[src/rtl/pulse_stretcher.sv]
// -----------------------------------------------------------------------------
// pulse_stretcher
//
// Purpose:
//   Turns single-cycle event strobes into visible fixed-width pulses. Each
//   accepted event produces exactly HIGH_CYCLES cycles of pulse_out=1. These are
//   followed by GAP_CYCLES cycles of pulse_out=0, so back-to-back events stay
//   distinguishable on an LED or a counter display.
//
// Parameters:
//   HIGH_CYCLES  output high time in clk cycles (>= 1)
//   GAP_CYCLES   forced low time after each pulse (>= 1)
//   PEND_W       width of the pending-event counter (saturates at 2**PEND_W-1)
//
// Ports:
//   clk        in   1       system clock, rising edge
//   rst        in   1       asynchronous, active-high reset
//   pulse_in   in   1       event input; every cycle sampled high is one event
//   pulse_out  out  1       stretched pulse, registered
//   busy       out  1       high while a pulse or its gap is in progress
//   pending    out  PEND_W  queued events not yet replayed
//   overflow   out  1       one-cycle strobe per event that is lost
//
// Configuration macro:
//   PULSE_STRETCH_QUEUE_EN
//     Defined:   events seen while busy are counted in 'pending' and replayed
//                back-to-back. When the counter is full, further events are
//                lost and each lost event strobes 'overflow'.
//     Undefined: events seen while busy are dropped, each drop strobes
//                'overflow', and 'pending' is tied to zero.
//   In both builds, an event on the final gap edge starts the next pulse
//   directly, with no idle cycle in between.
// -----------------------------------------------------------------------------
module pulse_stretcher #(
    parameter int unsigned HIGH_CYCLES = 25_000_000,
    parameter int unsigned GAP_CYCLES  = 12_500_000,
    parameter int unsigned PEND_W      = 4
) (
    input  logic              clk,
    input  logic              rst,
    input  logic              pulse_in,
    output logic              pulse_out,
    output logic              busy,
    output logic [PEND_W-1:0] pending,
    output logic              overflow
);

    // One counter serves both phases, so it is sized for the longer one.
    localparam int unsigned MAX_CYCLES = (HIGH_CYCLES > GAP_CYCLES) ? HIGH_CYCLES : GAP_CYCLES;
    localparam int unsigned CNT_W      = $clog2(MAX_CYCLES + 1);

    localparam logic [CNT_W-1:0] HIGH_LAST = CNT_W'(HIGH_CYCLES - 1);
    localparam logic [CNT_W-1:0] GAP_LAST  = CNT_W'(GAP_CYCLES - 1);
    localparam logic [CNT_W-1:0] CNT_ONE   = CNT_W'(1);

    typedef enum logic [1:0] {
        ST_IDLE = 2'd0,
        ST_HIGH = 2'd1,
        ST_GAP  = 2'd2
    } state_t;

    state_t           state_q, state_d;
    logic [CNT_W-1:0] cnt_q, cnt_d;
    logic             pulse_q, pulse_d;
    logic             busy_q, busy_d;
    logic             overflow_q, overflow_d;

    // Phase-completion flags for the current cycle.
    logic high_done;
    logic gap_done;
    // An event that arrives while a pulse or gap is running, but not on the
    // final gap edge. An event on the final gap edge is consumed directly by
    // the GAP->HIGH transition and is never queued or dropped.
    logic busy_evt;
    // A queued event is waiting to be replayed when the gap ends.
    logic replay_ok;

    assign high_done = (state_q == ST_HIGH) && (cnt_q == HIGH_LAST);
    assign gap_done  = (state_q == ST_GAP)  && (cnt_q == GAP_LAST);
    assign busy_evt  = pulse_in && (state_q != ST_IDLE) && !gap_done;

    // -------------------------------------------------------------------------
    // Sequencing FSM: IDLE -> HIGH -> GAP -> (HIGH | IDLE)
    // -------------------------------------------------------------------------
    always_comb begin
        state_d = state_q;
        cnt_d   = cnt_q;

        unique case (state_q)
            ST_IDLE: begin
                if (pulse_in) begin
                    state_d = ST_HIGH;
                    cnt_d   = '0;
                end
            end

            ST_HIGH: begin
                if (high_done) begin
                    state_d = ST_GAP;
                    cnt_d   = '0;
                end else begin
                    cnt_d = cnt_q + CNT_ONE;
                end
            end

            ST_GAP: begin
                if (gap_done) begin
                    // A same-edge event or a queued event restarts the pulse
                    // immediately. Otherwise the stretcher returns to idle.
                    state_d = (pulse_in || replay_ok) ? ST_HIGH : ST_IDLE;
                    cnt_d   = '0;
                end else begin
                    cnt_d = cnt_q + CNT_ONE;
                end
            end

            default: begin
                state_d = ST_IDLE;
                cnt_d   = '0;
            end
        endcase

        // The outputs are decoded from the next state, so they change on the
        // same edge as the state and stay glitch-free registers.
        pulse_d = (state_d == ST_HIGH);
        busy_d  = (state_d != ST_IDLE);
    end

    always_ff @(posedge clk or posedge rst) begin
        if (rst) begin
            state_q <= ST_IDLE;
            cnt_q   <= '0;
            pulse_q <= 1'b0;
            busy_q  <= 1'b0;
        end else begin
            state_q <= state_d;
            cnt_q   <= cnt_d;
            pulse_q <= pulse_d;
            busy_q  <= busy_d;
        end
    end

    // -------------------------------------------------------------------------
    // Event accounting while busy
    // -------------------------------------------------------------------------
`ifdef PULSE_STRETCH_QUEUE_EN
    localparam logic [PEND_W-1:0] PEND_MAX = '1;
    localparam logic [PEND_W-1:0] PEND_ONE = PEND_W'(1);

    logic [PEND_W-1:0] pending_q, pending_d;

    assign replay_ok = (pending_q != '0);

    always_comb begin
        pending_d  = pending_q;
        overflow_d = 1'b0;

        if (busy_evt) begin
            if (pending_q == PEND_MAX) begin
                overflow_d = 1'b1;
            end else begin
                pending_d = pending_q + PEND_ONE;
            end
        end else if (gap_done && !pulse_in && replay_ok) begin
            // A replay consumes one queued event. If a fresh event arrives on
            // this edge, that event starts the pulse instead, and the count
            // is left unchanged: the queued event is still waiting.
            pending_d = pending_q - PEND_ONE;
        end
    end

    always_ff @(posedge clk or posedge rst) begin
        if (rst) begin
            pending_q <= '0;
        end else begin
            pending_q <= pending_d;
        end
    end

    assign pending = pending_q;
`else
    assign replay_ok = 1'b0;

    always_comb begin
        overflow_d = busy_evt;
    end

    assign pending = '0;
`endif

    always_ff @(posedge clk or posedge rst) begin
        if (rst) begin
            overflow_q <= 1'b0;
        end else begin
            overflow_q <= overflow_d;
        end
    end

    assign pulse_out = pulse_q;
    assign busy      = busy_q;
    assign overflow  = overflow_q;

`ifndef SYNTHESIS
    // A pulse or a lost event can only be reported while the block is busy.
    a_pulse_implies_busy : assert property (
        @(posedge clk) disable iff (rst) pulse_out |-> busy
    );
    a_overflow_implies_busy : assert property (
        @(posedge clk) disable iff (rst) overflow |-> busy
    );
`endif

endmodule
[config.mk]
export PLATFORM = ihp-sg13g2
export DESIGN_NAME = pulse_stretcher
export DESIGN_NICKNAME = d
export VERILOG_FILES = /design/src/rtl/pulse_stretcher.sv
export SDC_FILE = /design/constraint.sdc
export NUM_CORES = 1
export LEC_CHECK = 0
export ABC_AREA = 1
export BUFFER_PORTS_ARGS = -buffer_cell sg13g2_buf_2
export CORE_MARGIN = 24
export CORE_UTILIZATION = 46
export DETAILED_ROUTE_END_ITERATION = 12
export PLACE_DENSITY_LB_ADDON = 0.1
export SLEW_MARGIN = 30
export SYNTH_ARGS = -nofsm -noshare
export SYNTH_HDL_FRONTEND = slang
export SYNTH_SLANG_ARGS = --single-unit
[constraint.sdc]
create_clock -name clk -period 2 [get_ports clk]
set_input_delay 0.2 -clock clk [delete_from_list [all_inputs] [get_ports clk]]
set_output_delay 0.2 -clock clk [all_outputs]
set_load 0.02 [all_outputs]
# Word-level counts from Yosys, hierarchy flattened
# Cells that the tools add are included.
[word_totals]
out_inout_bits = 7
register_bits = 30
input_bits = 3
wordCells = 29
[classes]
n_reduce_logical = 8
eq_ne = 6
addsub = 1
muxes = 9
[ops]
columns = ["op", "n"]
rows = [
  ["$mux 25", 3],
  ["$pmux 25 s3", 1],
  ["$add 25x1->25 const B", 1],
  ["$eq 25x24->1 const B", 1],
  ["$eq 25x25->1 const B", 1],
  ["$mux 2", 3],
  ["$pmux 2 s3", 1],
  ["$eq 2x1->1 const B", 2],
  ["$logic_and 1x1->1", 4],
  ["$reduce_bool 2->1", 2],
  ["$eq 2x2->1 const B", 1],
  ["$logic_not 2->1", 1],
  ["$ne 2x2->1 const B", 1],
  ["$logic_not 1->1", 1],
  ["$mux 1", 1],
]

# Longest topological paths before layout
# Gate-level depths: netlist of the first run.
[depth]
ltp_word = 5
mapped_depth = 11
mapped_depth_nobuf = 11

# Worst setup path before layout of the first run
# OpenSTA, ideal clock, no wires.
[synth_timing]
path_type = "reg-to-reg"
start = "register cnt_q[1]"
end = "register cnt_q[21]"
slack_ns = 0.791
path_buffers = 0
path_stages_with_launch = 9
t_arrival_ns = 1.088
required_ns = 1.879
synth_period_minus_slack_ns = 1.209
cell_sequence = "dfrbpq_1 nand3_1 nor3_2 nand4_1 nor3_2 nand2_2 inv_4 a21oi_2 nor2_1"
[synth_via]
elab_chain_cells = 4
[synth_rtl]
columns = ["element", "line", "source"]
rows = [
  ["start: declaration", "63", "logic [CNT_W-1:0] cnt_q, cnt_d;"],
  ["start signal: assignment", "137", "cnt_q <= cnt_d;"],
  ["parallel branches: the longest is 3 deep, another holds $add 25x1->25", "n/a", ""],
  ["$pmux 25 s3 *", "89", "unique case (state_q)"],
]
# Mark *: on every way between the ends.
# A chain may end at the register's enable or synchronous reset.

# Worst setup path after layout of the first run
[layout_timing]
start = "register cnt_q[1]"
end = "register cnt_q[13]"
# The elaborated chain is that of the path after synthesis.

==> results.py, run 1 <==
metrics = {
    "routing": {
        "drc_errors": 0,
        "drt_iter0_markers": 88,
        "via_per_inst": 5.91,
        "ant_nets": 0,
        "routed.top_layer": "Metal4",
        "drtPass1Iterations": 4,
        "vias": 1342,
        "dr_wl_metal3_um": 2210,
        "finalWirelength_um": 4650,
        "dr_wl_metal4_um": 169,
        "wire_per_inst_um": 20.5,
        "wl_metal2_um": 2280,
    },
    "timing": {
        "drv_slew": 0,
        "period_minus_slack_ps": 1550,
        "finalClockSkew_ps": 6.32,
        "slew_headroom_pct": 88.9,
        "fmax_mhz": 646,
        "rsz0062_at_grt": "false",
        "fin_setup_tns_ps": 0,
        "final.period_utilization_pct": 77.4,
        "drv_fanout": 0,
        "hold_viol_final": 0,
        "worst_slew_pin_slew_ps": 279,
        "finalSetupViolCount": 0,
    },
    "critical_path": {
        "worstPathArrival_ps": 1650,
        "end_kind": "register",
        "crit_path_start_kind": "register",
        "required_ps": 2100,
        "path_class": "register to register",
        "cp_max_fo": 4,
    },
    "place": {
        "io_buffer_count": 5,
        "placedCellCount": 215,
        "place_area_um2": 2910,
        "post-dp-hpwl_um": 3660,
        "gp_congestion": 0.482,
    },
    "job": {
        "maxCapViolations": 0,
    },
    "global_route": {
        "grt_antenna_before_repair": 0,
        "grt_usage_pct": 4.53,
        "grt_max_degree": 9,
        "overflow": 0,
        "grt_pass1_wl_um": 7890,
        "grt_pass1_vias": 1369,
    },
    "clocking": {
        "cts-resized-gates": 0,
        "cts_setup_buffers": 0,
        "h-tree-depth": 3,
        "cts.sinks": 29,
        "cts_tree": "built",
        "clk_path_buf_depth": 2,
        "holdBufCountCts": 0,
        "path_clk_slew_ps": 40,
        "numCtsBuffers": 9,
        "insertion_delay_ps": 220,
        "cts_root_buf": "buf_4",
    },
    "die": {
        "fp.dieW_um": 127,
        "placementRows": 20,
        "dieArea_um2": 16000,
        "taps": 0,
        "io_pins": 10,
        "start_util_pct": 48.0,
        "core_region_area_um2": 5910,
        "fp.dieH_um": 127,
    },
    "synth": {
        "ys_ff_latch": 29,
        "synthMuxAreaShare_pct": 0,
        "ys_warn_count": 1,
        "syn-instance-count": 206,
        "synth_comb_area_leader": "simple AND/OR/NAND/NOR gates",
        "synth-simple-area-share_pct": 32.2,
        "seq_area_frac_synth_pct": 50.1,
        "syn_area_um2": 2840,
        "synth-xor-area-share_pct": 0.512,
        "avgSynthCellArea_um2": 13.8,
        "synth.distinct_cells": 23,
        "synth-compound-area-share_pct": 8.38,
    },
    "power_and_ir_drop": {
        "p_clk_share_pct": 22.4,
        "switching_share_pct": 19.5,
        "irDropWorstVdd_mv": 2.32,
        "p_comb_share_pct": 10.2,
        "power_density_nw_per_um2": 451,
        "seq_power_share_pct": 67.4,
        "intPower_w": 0.00111,
        "total_leakage_power_nw": 189,
        "net-switching-power_w": 0.000270,
    },
    "cells_and_area": {
        "final_common_cell": "inv_1",
        "layout-drive-gt1-share_pct": 10.1,
        "diodes": 0,
        "stdcell_area_um2": 3060,
        "final_cell_mix": "inv_1 (38), nor2_1 (36), dfrbpq_1 (29), nand2_1 (28), nor3_1 (14)",
        "nNetsFinal": 229,
        "finalNonFillerCells": 227,
        "syn_to_final_growth_pct": 7.80,
    },
    "outcome": {
        "outcome": "finished clean",
    },
    "min_path": {
        "hp-class": "primary input to register",
    },
}
power by group through the flow:
stage | Combinational (W) | Clock, W | Sequential (W)
2_1_floorplan | 0.000111 | 0 | 0.000924
3_3_place_gp | 0.000134 | 0 | 0.000934
3_5_place_dp | 0.000140 | 0 | 0.000938
4_1_cts | 0.000140 | 0.000321 | 0.000930
5_1_grt | 0.000161 | 0.000350 | 0.000937
6_report | 0.000141 | 0.000308 | 0.000930
state kept, by name, indices dropped and copies added, names as in the netlist:
| register | count |
|---|---|
| overflow | 1 |
| busy | 1 |
| state_q | 1 |
| cnt_q | 25 |
| pulse_out | 1 |
worst max-delay path, cell delays in order (launching register included):
cell and delay (ps):
dfrbpq_1 210, nand3_1 190, nor3_2 190, nand2_1 140, nor3_1 230, nand3_1 120
nor2_1 140, nand2_1 110, a21oi_1 100
final cells by class:
type,count,area [µm²]
fillers,352,2860
flip-flops and latches,29,1420
multi-input cells,134,1160
inverters,36,201
clock buffers,9,131
repair buffers,12,96.2
tie cells,4,29.0
clock inverters,3,16.3
through the flow:
stage / worst slack, ps / hold slack, ps / utilization (%) / power, W
2_1_floorplan: 791 / 265 / - / 0.00104
3_3_place_gp: 491 / 277 / 49.2 / 0.00107
3_5_place_dp: 455 / 275 / 49.2 / 0.00108
4_1_cts: 447 / 137 / 51.7 / 0.00139
5_1_grt: 256 / 128 / 51.7 / 0.00145
6_report: 451 / 150 / 51.7 / 0.00138
cells in the mapped netlist (all sizes together):
cell type | count | share of area [%]
nor3 | 16 | 5.6
nand3 | 12 | 3.8
buf | 6 | 1.5
xnor2 | 1 | 0.51
nand4 | 5 | 1.9
tielo | 1 | 0.26
nand3b | 1 | 0.45
nor2b | 3 | 0.96
dfrbpq | 29 | 50
a21oi | 10 | 3.8
o21ai | 13 | 4.2
nand2 | 30 | 7.9
inv | 36 | 7.1
nor2 | 37 | 9.6
nand2b | 2 | 0.64
and2 | 1 | 0.32
a21o | 1 | 0.45
and3 | 2 | 0.90
layer usage:
layer | vias to the layer above | global-route usage, %
Metal1 | 711 | -
Metal2 | 604 | 10.9
Metal4 | 0 | 0.176
Metal3 | 27 | 7.48
Metal5 | - | 0
path summary, 6_finish.rpt:
kind | end | slack [ps] | startpoint | cells after the start
hold / removal | overflow | 150 | pulse_in | 2
max in group asynchronous | busy | 1220 | rst | 4
hold reg to reg | cnt_q[19] | 280 | cnt_q[19] | 2
setup reg to reg | cnt_q[13] | 450 | cnt_q[1] | 8
setup / recovery | cnt_q[13] | 450 | cnt_q[1] | 8
min in group asynchronous | cnt_q[13] | 250 | rst | 2
cell families (layout without fill, tap and decap cells):
family / count (synthesis) / in the layout
AO/OA/AOI/OAI: 24 / 24
XOR/XNOR: 1 / 1
buffers and inverters: 42 / 60
flip-flops: 29 / 29
other: 1 / 4
AND/OR/NAND/NOR: 109 / 109
Note: power is estimated with default switching activity, not from simulation.
==> run 2: changes to the inputs <==
--- a/config.mk
+++ b/config.mk
@@ -5,7 +5,7 @@
 export SDC_FILE = /design/constraint.sdc
 export NUM_CORES = 1
 export LEC_CHECK = 0
-export ABC_AREA = 1
+export ABC_AREA = 0
 export BUFFER_PORTS_ARGS = -buffer_cell sg13g2_buf_2
 export CORE_MARGIN = 24
 export CORE_UTILIZATION = 46
==> constraint.sdc (replaced) <==
create_clock -name clk -period 1.4 [get_ports clk]
set_input_delay 0.14 -clock clk [delete_from_list [all_inputs] [get_ports clk]]
set_output_delay 0.14 -clock clk [all_outputs]
set_load 0.02 [all_outputs]
==> results.py, run 2 <==
metrics = {
    "outcome": {
        "outcome": "finished clean",
    },
    "synth": {
        "avgSynthCellArea_um2": 16.1,
        "synth_most_common_cell": "dfrbpq_1",
        "synth-simple-area-share_pct": 28.5,
        "ys_warn_count": 1,
        "synth-xor-area-share_pct": 7.46,
        "synth_commonest_cells": "dfrbpq_1 (29), nor2_1 (17), a21oi_1 (14), nand2_1 (14), nand3_1 (12)",
        "synth.distinct_cells": 30,
        "synth_top_area_cell": "dfrbpq_1",
        "syn-instance-count": 181,
        "synth_top_area_share_pct": 48.7,
        "seq_area_frac_synth_pct": 48.7,
        "synth_comb_area_leader": "simple AND/OR/NAND/NOR gates",
        "ys_top_cells_by_area": "dfrbpq_1 (49%), a21oi_1 (4.4%), nor2_1 (4.2%)",
        "ys_ff_latch": 29,
        "synth_ff_type": "dfrbpq_1",
        "synthMuxAreaShare_pct": 0.622,
        "synth-compound-area-share_pct": 10.6,
        "syn_area_um2": 2920,
    },
    "timing": {
        "worst_slew_pin_slew_ps": 387,
        "hold_viol_final": 0,
        "fmax_mhz": 773,
        "finalClockSkew_ps": 3.65,
        "drv_slew": 0,
        "drv_fanout": 0,
        "finalSetupViolCount": 0,
        "final.period_utilization_pct": 92.4,
        "slew_headroom_pct": 84.5,
        "fin_ws_ps": 106,
        "period_minus_slack_ps": 1290,
    },
    "routing": {
        "dr_wl_metal4_um": 157,
        "vias": 1335,
        "dr_wl_metal3_um": 2310,
        "wl_metal2_um": 2440,
        "via_per_inst": 6.33,
        "finalWirelength_um": 4910,
        "wire_per_inst_um": 23.3,
        "drtPass1Iterations": 4,
        "drc_errors": 0,
        "drt_iter0_markers": 139,
        "ant_nets": 0,
    },
    "critical_path": {
        "path_class": "register to register",
        "crit_buf_inv": 2,
        "end_kind": "register",
        "cp_max_fo": 7,
        "critPathSlowestCell": "nor3_2",
        "worstPathArrival_ps": 1400,
        "path_delay_family": "simple AND/OR/NAND/NOR gates",
        "path_cells": "buf_1, nand4_1, buf_1, nor3_2, nand4_1, xor2_1, nor2_2",
        "critPathMaxStageDelay_ps": 210,
        "crit_path_start_kind": "register",
        "required_ps": 1500,
    },
    "cells_and_area": {
        "stdcell_area_um2": 3220,
        "multiInputGateArea_um2": 1380,
        "layout-drive-gt1-share_pct": 11.4,
        "diodes": 0,
        "final_util_pct": 53.8,
        "nNetsFinal": 213,
        "final_common_cell": "dfrbpq_1",
        "final-seq-area_um2": 1420,
        "final_cell_mix": "dfrbpq_1 (29), nor2_1 (17), buf_1 (15), nand2_1 (14), a21oi_1 (14)",
        "largest_reg_flops": 25,
        "regMostFlops": "cnt_q",
        "final.fill_count": 341,
        "syn_to_final_growth_pct": 10.4,
    },
    "clocking": {
        "h-tree-depth": 3,
        "path_clk_slew_ps": 40,
        "insertion_delay_ps": 220,
        "cts.sinks": 29,
        "holdBufCountCts": 0,
        "clk_path_buf_depth": 2,
        "cts_tree": "built",
        "cts_root_buf": "buf_4",
        "numCtsBuffers": 9,
    },
    "die": {
        "io_pins": 10,
        "fp.dieW_um": 128,
        "start_util_pct": 48.8,
        "fp.dieH_um": 128,
        "core_region_area_um2": 5990,
        "placementRows": 20,
        "taps": 0,
        "dieArea_um2": 16300,
    },
    "job": {
        "maxCapViolations": 0,
    },
    "global_route": {
        "grt_pass1_vias": 1347,
        "grt_usage_pct": 4.58,
        "grt_antenna_before_repair": 0,
        "overflow": 0,
        "grt_pass1_wl_um": 7930,
        "grt_max_degree": 9,
    },
    "place": {
        "place_area_um2": 3020,
        "io_buffer_count": 5,
        "gp_congestion": 0.501,
        "dp_slack_ps": 53.6,
        "post-dp-hpwl_um": 3620,
    },
    "power_and_ir_drop": {
        "total_power_w": 0.00195,
        "irDropWorstVdd_mv": 3.62,
        "total_leakage_power_nw": 185,
        "power_density_nw_per_um2": 605,
    },
    "min_path": {
        "hp-class": "primary input to register",
    },
}
run 2: layer usage:
metal / part of all wire [%] / global-route usage, %
Metal2: 50 / 11.2
Metal3: 47 / 7.29
Metal4: 3.2 / 0.262
Metal5: 0 / 0
run 2: worst reg2reg max path: cells and delay by family, from the launching register on:
kind | cells | stage delay, ps
XOR/XNOR | 1 | 140
buffers and inverters | 2 | 280
flip-flops | 1 | 190
AND/OR/NAND/NOR | 4 | 560
run 2: final timing paths:
kind	end	cells after the start	slack, ps	start
max	cnt_q[21]	7	110	cnt_q[8]
min	overflow	2	90	pulse_in
max reg2reg	cnt_q[21]	7	110	cnt_q[8]
min reg2reg	cnt_q[19]	2	350	cnt_q[19]
max in group asynchronous	cnt_q[14]	3	850	rst
min in group asynchronous	cnt_q[6]	2	250	rst
run 2: repair_timing:
item                                    CTS  global route
setup buffers                             0             4
endpoints found under the hold margin     0             0
resized for setup                         0             2
endpoints found under the setup margin    0            13
run 2: stage by stage:
stage	cells	setup TNS (ps)	hold slack [ps]
global route	211	-8.39	70.9
CTS	207	0	82.6
finish	211	0	92.9
detailed placement	195	0	320
floorplan	184	0	230
global placement	195	0	320
run 2: cells by family (layout without fill, tap and decap cells):
kind of cell              count (synthesis)  after routing
buffers and inverters                    17             44
AOI/OAI and AO/OA                        32             32
and+or+nand+nor                          86             86
other                                     1              4
muxes                                     1              1
DFF                                      29             29
xor gates and xnor gates                 15             15
run 2: report_power, final:
group	internal (W)	total, W	switching (W)
clock	0.000241	0.000436	0.000195
combinational	0.0000815	0.000201	0.000119
sequential	0.00124	0.00131	0.0000707
total	0.00156	0.00195	0.000385
run 2: cell type report:
| type | count | share of cell area, % |
|---|---|---|
| clock inverters | 3 | 0.507 |
| flip-flops and latches | 29 | 44.1 |
| inverters | 9 | 1.52 |
| tie cells | 4 | 0.901 |
| multi-input cells | 134 | 42.7 |
| clock buffers | 9 | 4.05 |
| repair buffers | 23 | 6.25 |
==> run 3: changes to the inputs <==
--- a/config.mk
+++ b/config.mk
@@ -7,7 +7,6 @@
 export LEC_CHECK = 0
 export ABC_AREA = 0
 export BUFFER_PORTS_ARGS = -buffer_cell sg13g2_buf_2
-export CORE_MARGIN = 24
 export CORE_UTILIZATION = 46
 export DETAILED_ROUTE_END_ITERATION = 12
 export PLACE_DENSITY_LB_ADDON = 0.1
==> constraint.sdc (replaced) <==
create_clock -name clk -period 1.7 [get_ports clk]
set_input_delay 0.17 -clock clk [delete_from_list [all_inputs] [get_ports clk]]
set_output_delay 0.17 -clock clk [all_outputs]
set_load 0.02 [all_outputs]
==> results.py, run 3 (same netlist as run 2, synthesis figures left out) <==
metrics = {
    "die": {
        "core_region_area_um2": 5990,
        "start_util_pct": 48.8,
        "dieArea_um2": 13100,
        "fp.dieH_um": 115,
        "io_pins": 10,
        "placementRows": 20,
        "taps": 0,
        "fp.dieW_um": 115,
    },
    "critical_path": {
        "critPathSlowestCell": "a21oi_1",
        "crit_buf_inv": 1,
        "worst_path_most_repeated_cell": "nand4_1",
        "path_class": "register to register",
        "path_cells": "nand4_1, buf_1, nor2_2, nand4_1, a21oi_1, nor2_1",
        "cp_max_fo": 8,
        "path_delay_family": "simple AND/OR/NAND/NOR gates",
        "required_ps": 1790,
        "critPathMaxStageDelay_ps": 300,
        "crit_path_start_kind": "register",
        "end_kind": "register",
        "worstPathArrival_ps": 1580,
    },
    "routing": {
        "finalWirelength_um": 4930,
        "drtPass1Iterations": 4,
        "drc_errors": 0,
        "drt_iter0_markers": 94,
        "wire_per_inst_um": 24.4,
        "via_per_inst": 6.64,
        "vias": 1342,
        "ant_nets": 0,
    },
    "global_route": {
        "grt_usage_pct": 5.70,
        "grt_antenna_before_repair": 0,
        "grt_max_degree": 9,
        "grt_pass1_vias": 1297,
        "overflow": 0,
        "grt_pass1_wl_um": 8110,
    },
    "clocking": {
        "cts_tree": "built",
        "holdBufCountCts": 0,
        "cts_setup_buffers": 0,
        "clk_path_buf_depth": 2,
        "cts-resized-gates": 0,
        "h-tree-depth": 3,
        "cts_root_buf": "buf_4",
        "insertion_delay_ps": 220,
        "path_clk_slew_ps": 40,
        "numCtsBuffers": 9,
        "cts.sinks": 29,
    },
    "timing": {
        "fin_setup_tns_ps": 0,
        "fin_ws_ps": 212,
        "fmax_mhz": 672,
        "final.period_utilization_pct": 87.5,
        "finalClockSkew_ps": 5.37,
        "hold_viol_final": 0,
        "period_minus_slack_ps": 1490,
        "drv_slew": 0,
        "worst_slew_pin_slew_ps": 389,
        "drv_fanout": 0,
        "holdWs_ps": 131,
        "slew_headroom_pct": 84.5,
        "finalSetupViolCount": 0,
    },
    "power_and_ir_drop": {
        "net-switching-power_w": 0.000323,
        "seq_power_share_pct": 67.4,
        "p_comb_share_pct": 9.7,
        "switching_share_pct": 20.1,
        "total_leakage_power_nw": 190,
        "power_density_nw_per_um2": 513,
        "irDropWorstVdd_mv": 4.71,
        "intPower_w": 0.00128,
        "total_power_w": 0.00161,
        "p_clk_share_pct": 22.8,
    },
    "place": {
        "gp_congestion": 0.477,
        "io_buffer_count": 5,
        "dp_slack_ps": 139,
        "post-dp-hpwl_um": 3700,
    },
    "cells_and_area": {
        "regMostFlops": "cnt_q",
        "final_cell_mix": "dfrbpq_1 (29), nor2_1 (17), nand2_1 (14), a21oi_1 (14)",
        "syn_to_final_growth_pct": 7.33,
        "layout-drive-gt1-share_pct": 10.9,
        "nNetsFinal": 204,
        "largest_reg_flops": 25,
        "final_common_cell": "dfrbpq_1",
        "diodes": 0,
    },
    "job": {
        "maxCapViolations": 0,
    },
    "outcome": {
        "outcome": "finished clean",
    },
    "min_path": {
        "hp-class": "primary input to register",
    },
}
-- run 3: cell count changes in the layout (fill, tap and decap cells not counted), sizes merged --
cell  previous run  this run
buf             32        23
-- run 3: cell type report --
class                      count  area (µm²)
timing repair buffer          14         112
inverter                       9        49.0
fill                         344        2850
sequential                    29        1420
clock inverter                 3        16.3
tie                            4        29.0
clock buffer                   9         131
multi-input combinational    134        1380
-- run 3: metrics by stage --
stage                     instance area, µm²  instances  util (%)
final                                   3130        202      52.3
after global routing                    3130        202      52.3
after CTS                               3120        201      52.2
after detailed placement                2980        189      49.7
after global placement                  2980        189      49.7
after floorplan                         2940        184         -
-- run 3: path summary, 6_finish.rpt --
| check | slack, ps | endpoint | depth (start not counted) | start |
|---|---|---|---|---|
| worst min register to register | 320 | cnt_q[17] | 2 | cnt_q[17] |
| worst min-delay path | 130 | overflow | 2 | pulse_in |
| max in group asynchronous | 1140 | cnt_q[0] | 3 | rst |
| min in group asynchronous | 270 | cnt_q[21] | 2 | rst |
| worst max-delay path | 210 | cnt_q[22] | 6 | cnt_q[0] |
| worst max register to register | 210 | cnt_q[22] | 6 | cnt_q[0] |
-- run 3: per-layer routing --
layer / vias to the layer above / track usage, % / part of all wire (%) / routed length [µm]
Metal1: 692 / - / - / -
Metal2: 617 / 14.8 / 52 / 2570
Metal3: 31 / 8.72 / 44 / 2180
Metal4: 2 / 0 / 3.5 / 174
Metal5: - / 0 / 0.061 / 3
-- run 3: power groups by stage --
stage / Combinational (W) / Sequential [W] / Clock (W)
3_3_place_gp: 0.000146 / 0.00109 / 0
2_1_floorplan: 0.000116 / 0.00108 / 0
6_report: 0.000156 / 0.00108 / 0.000367
4_1_cts: 0.000154 / 0.00108 / 0.000373
5_1_grt: 0.000179 / 0.00109 / 0.000399
3_5_place_dp: 0.000151 / 0.00109 / 0
-- run 3: worst register-to-register path, delay by kind of cell (launching register included) --
kind | cells | stage delay (ps)
AO/OA/AOI/OAI | 1 | 300
buffers and inverters | 1 | 190
flip-flops | 1 | 250
AND/OR/NAND/NOR | 4 | 630
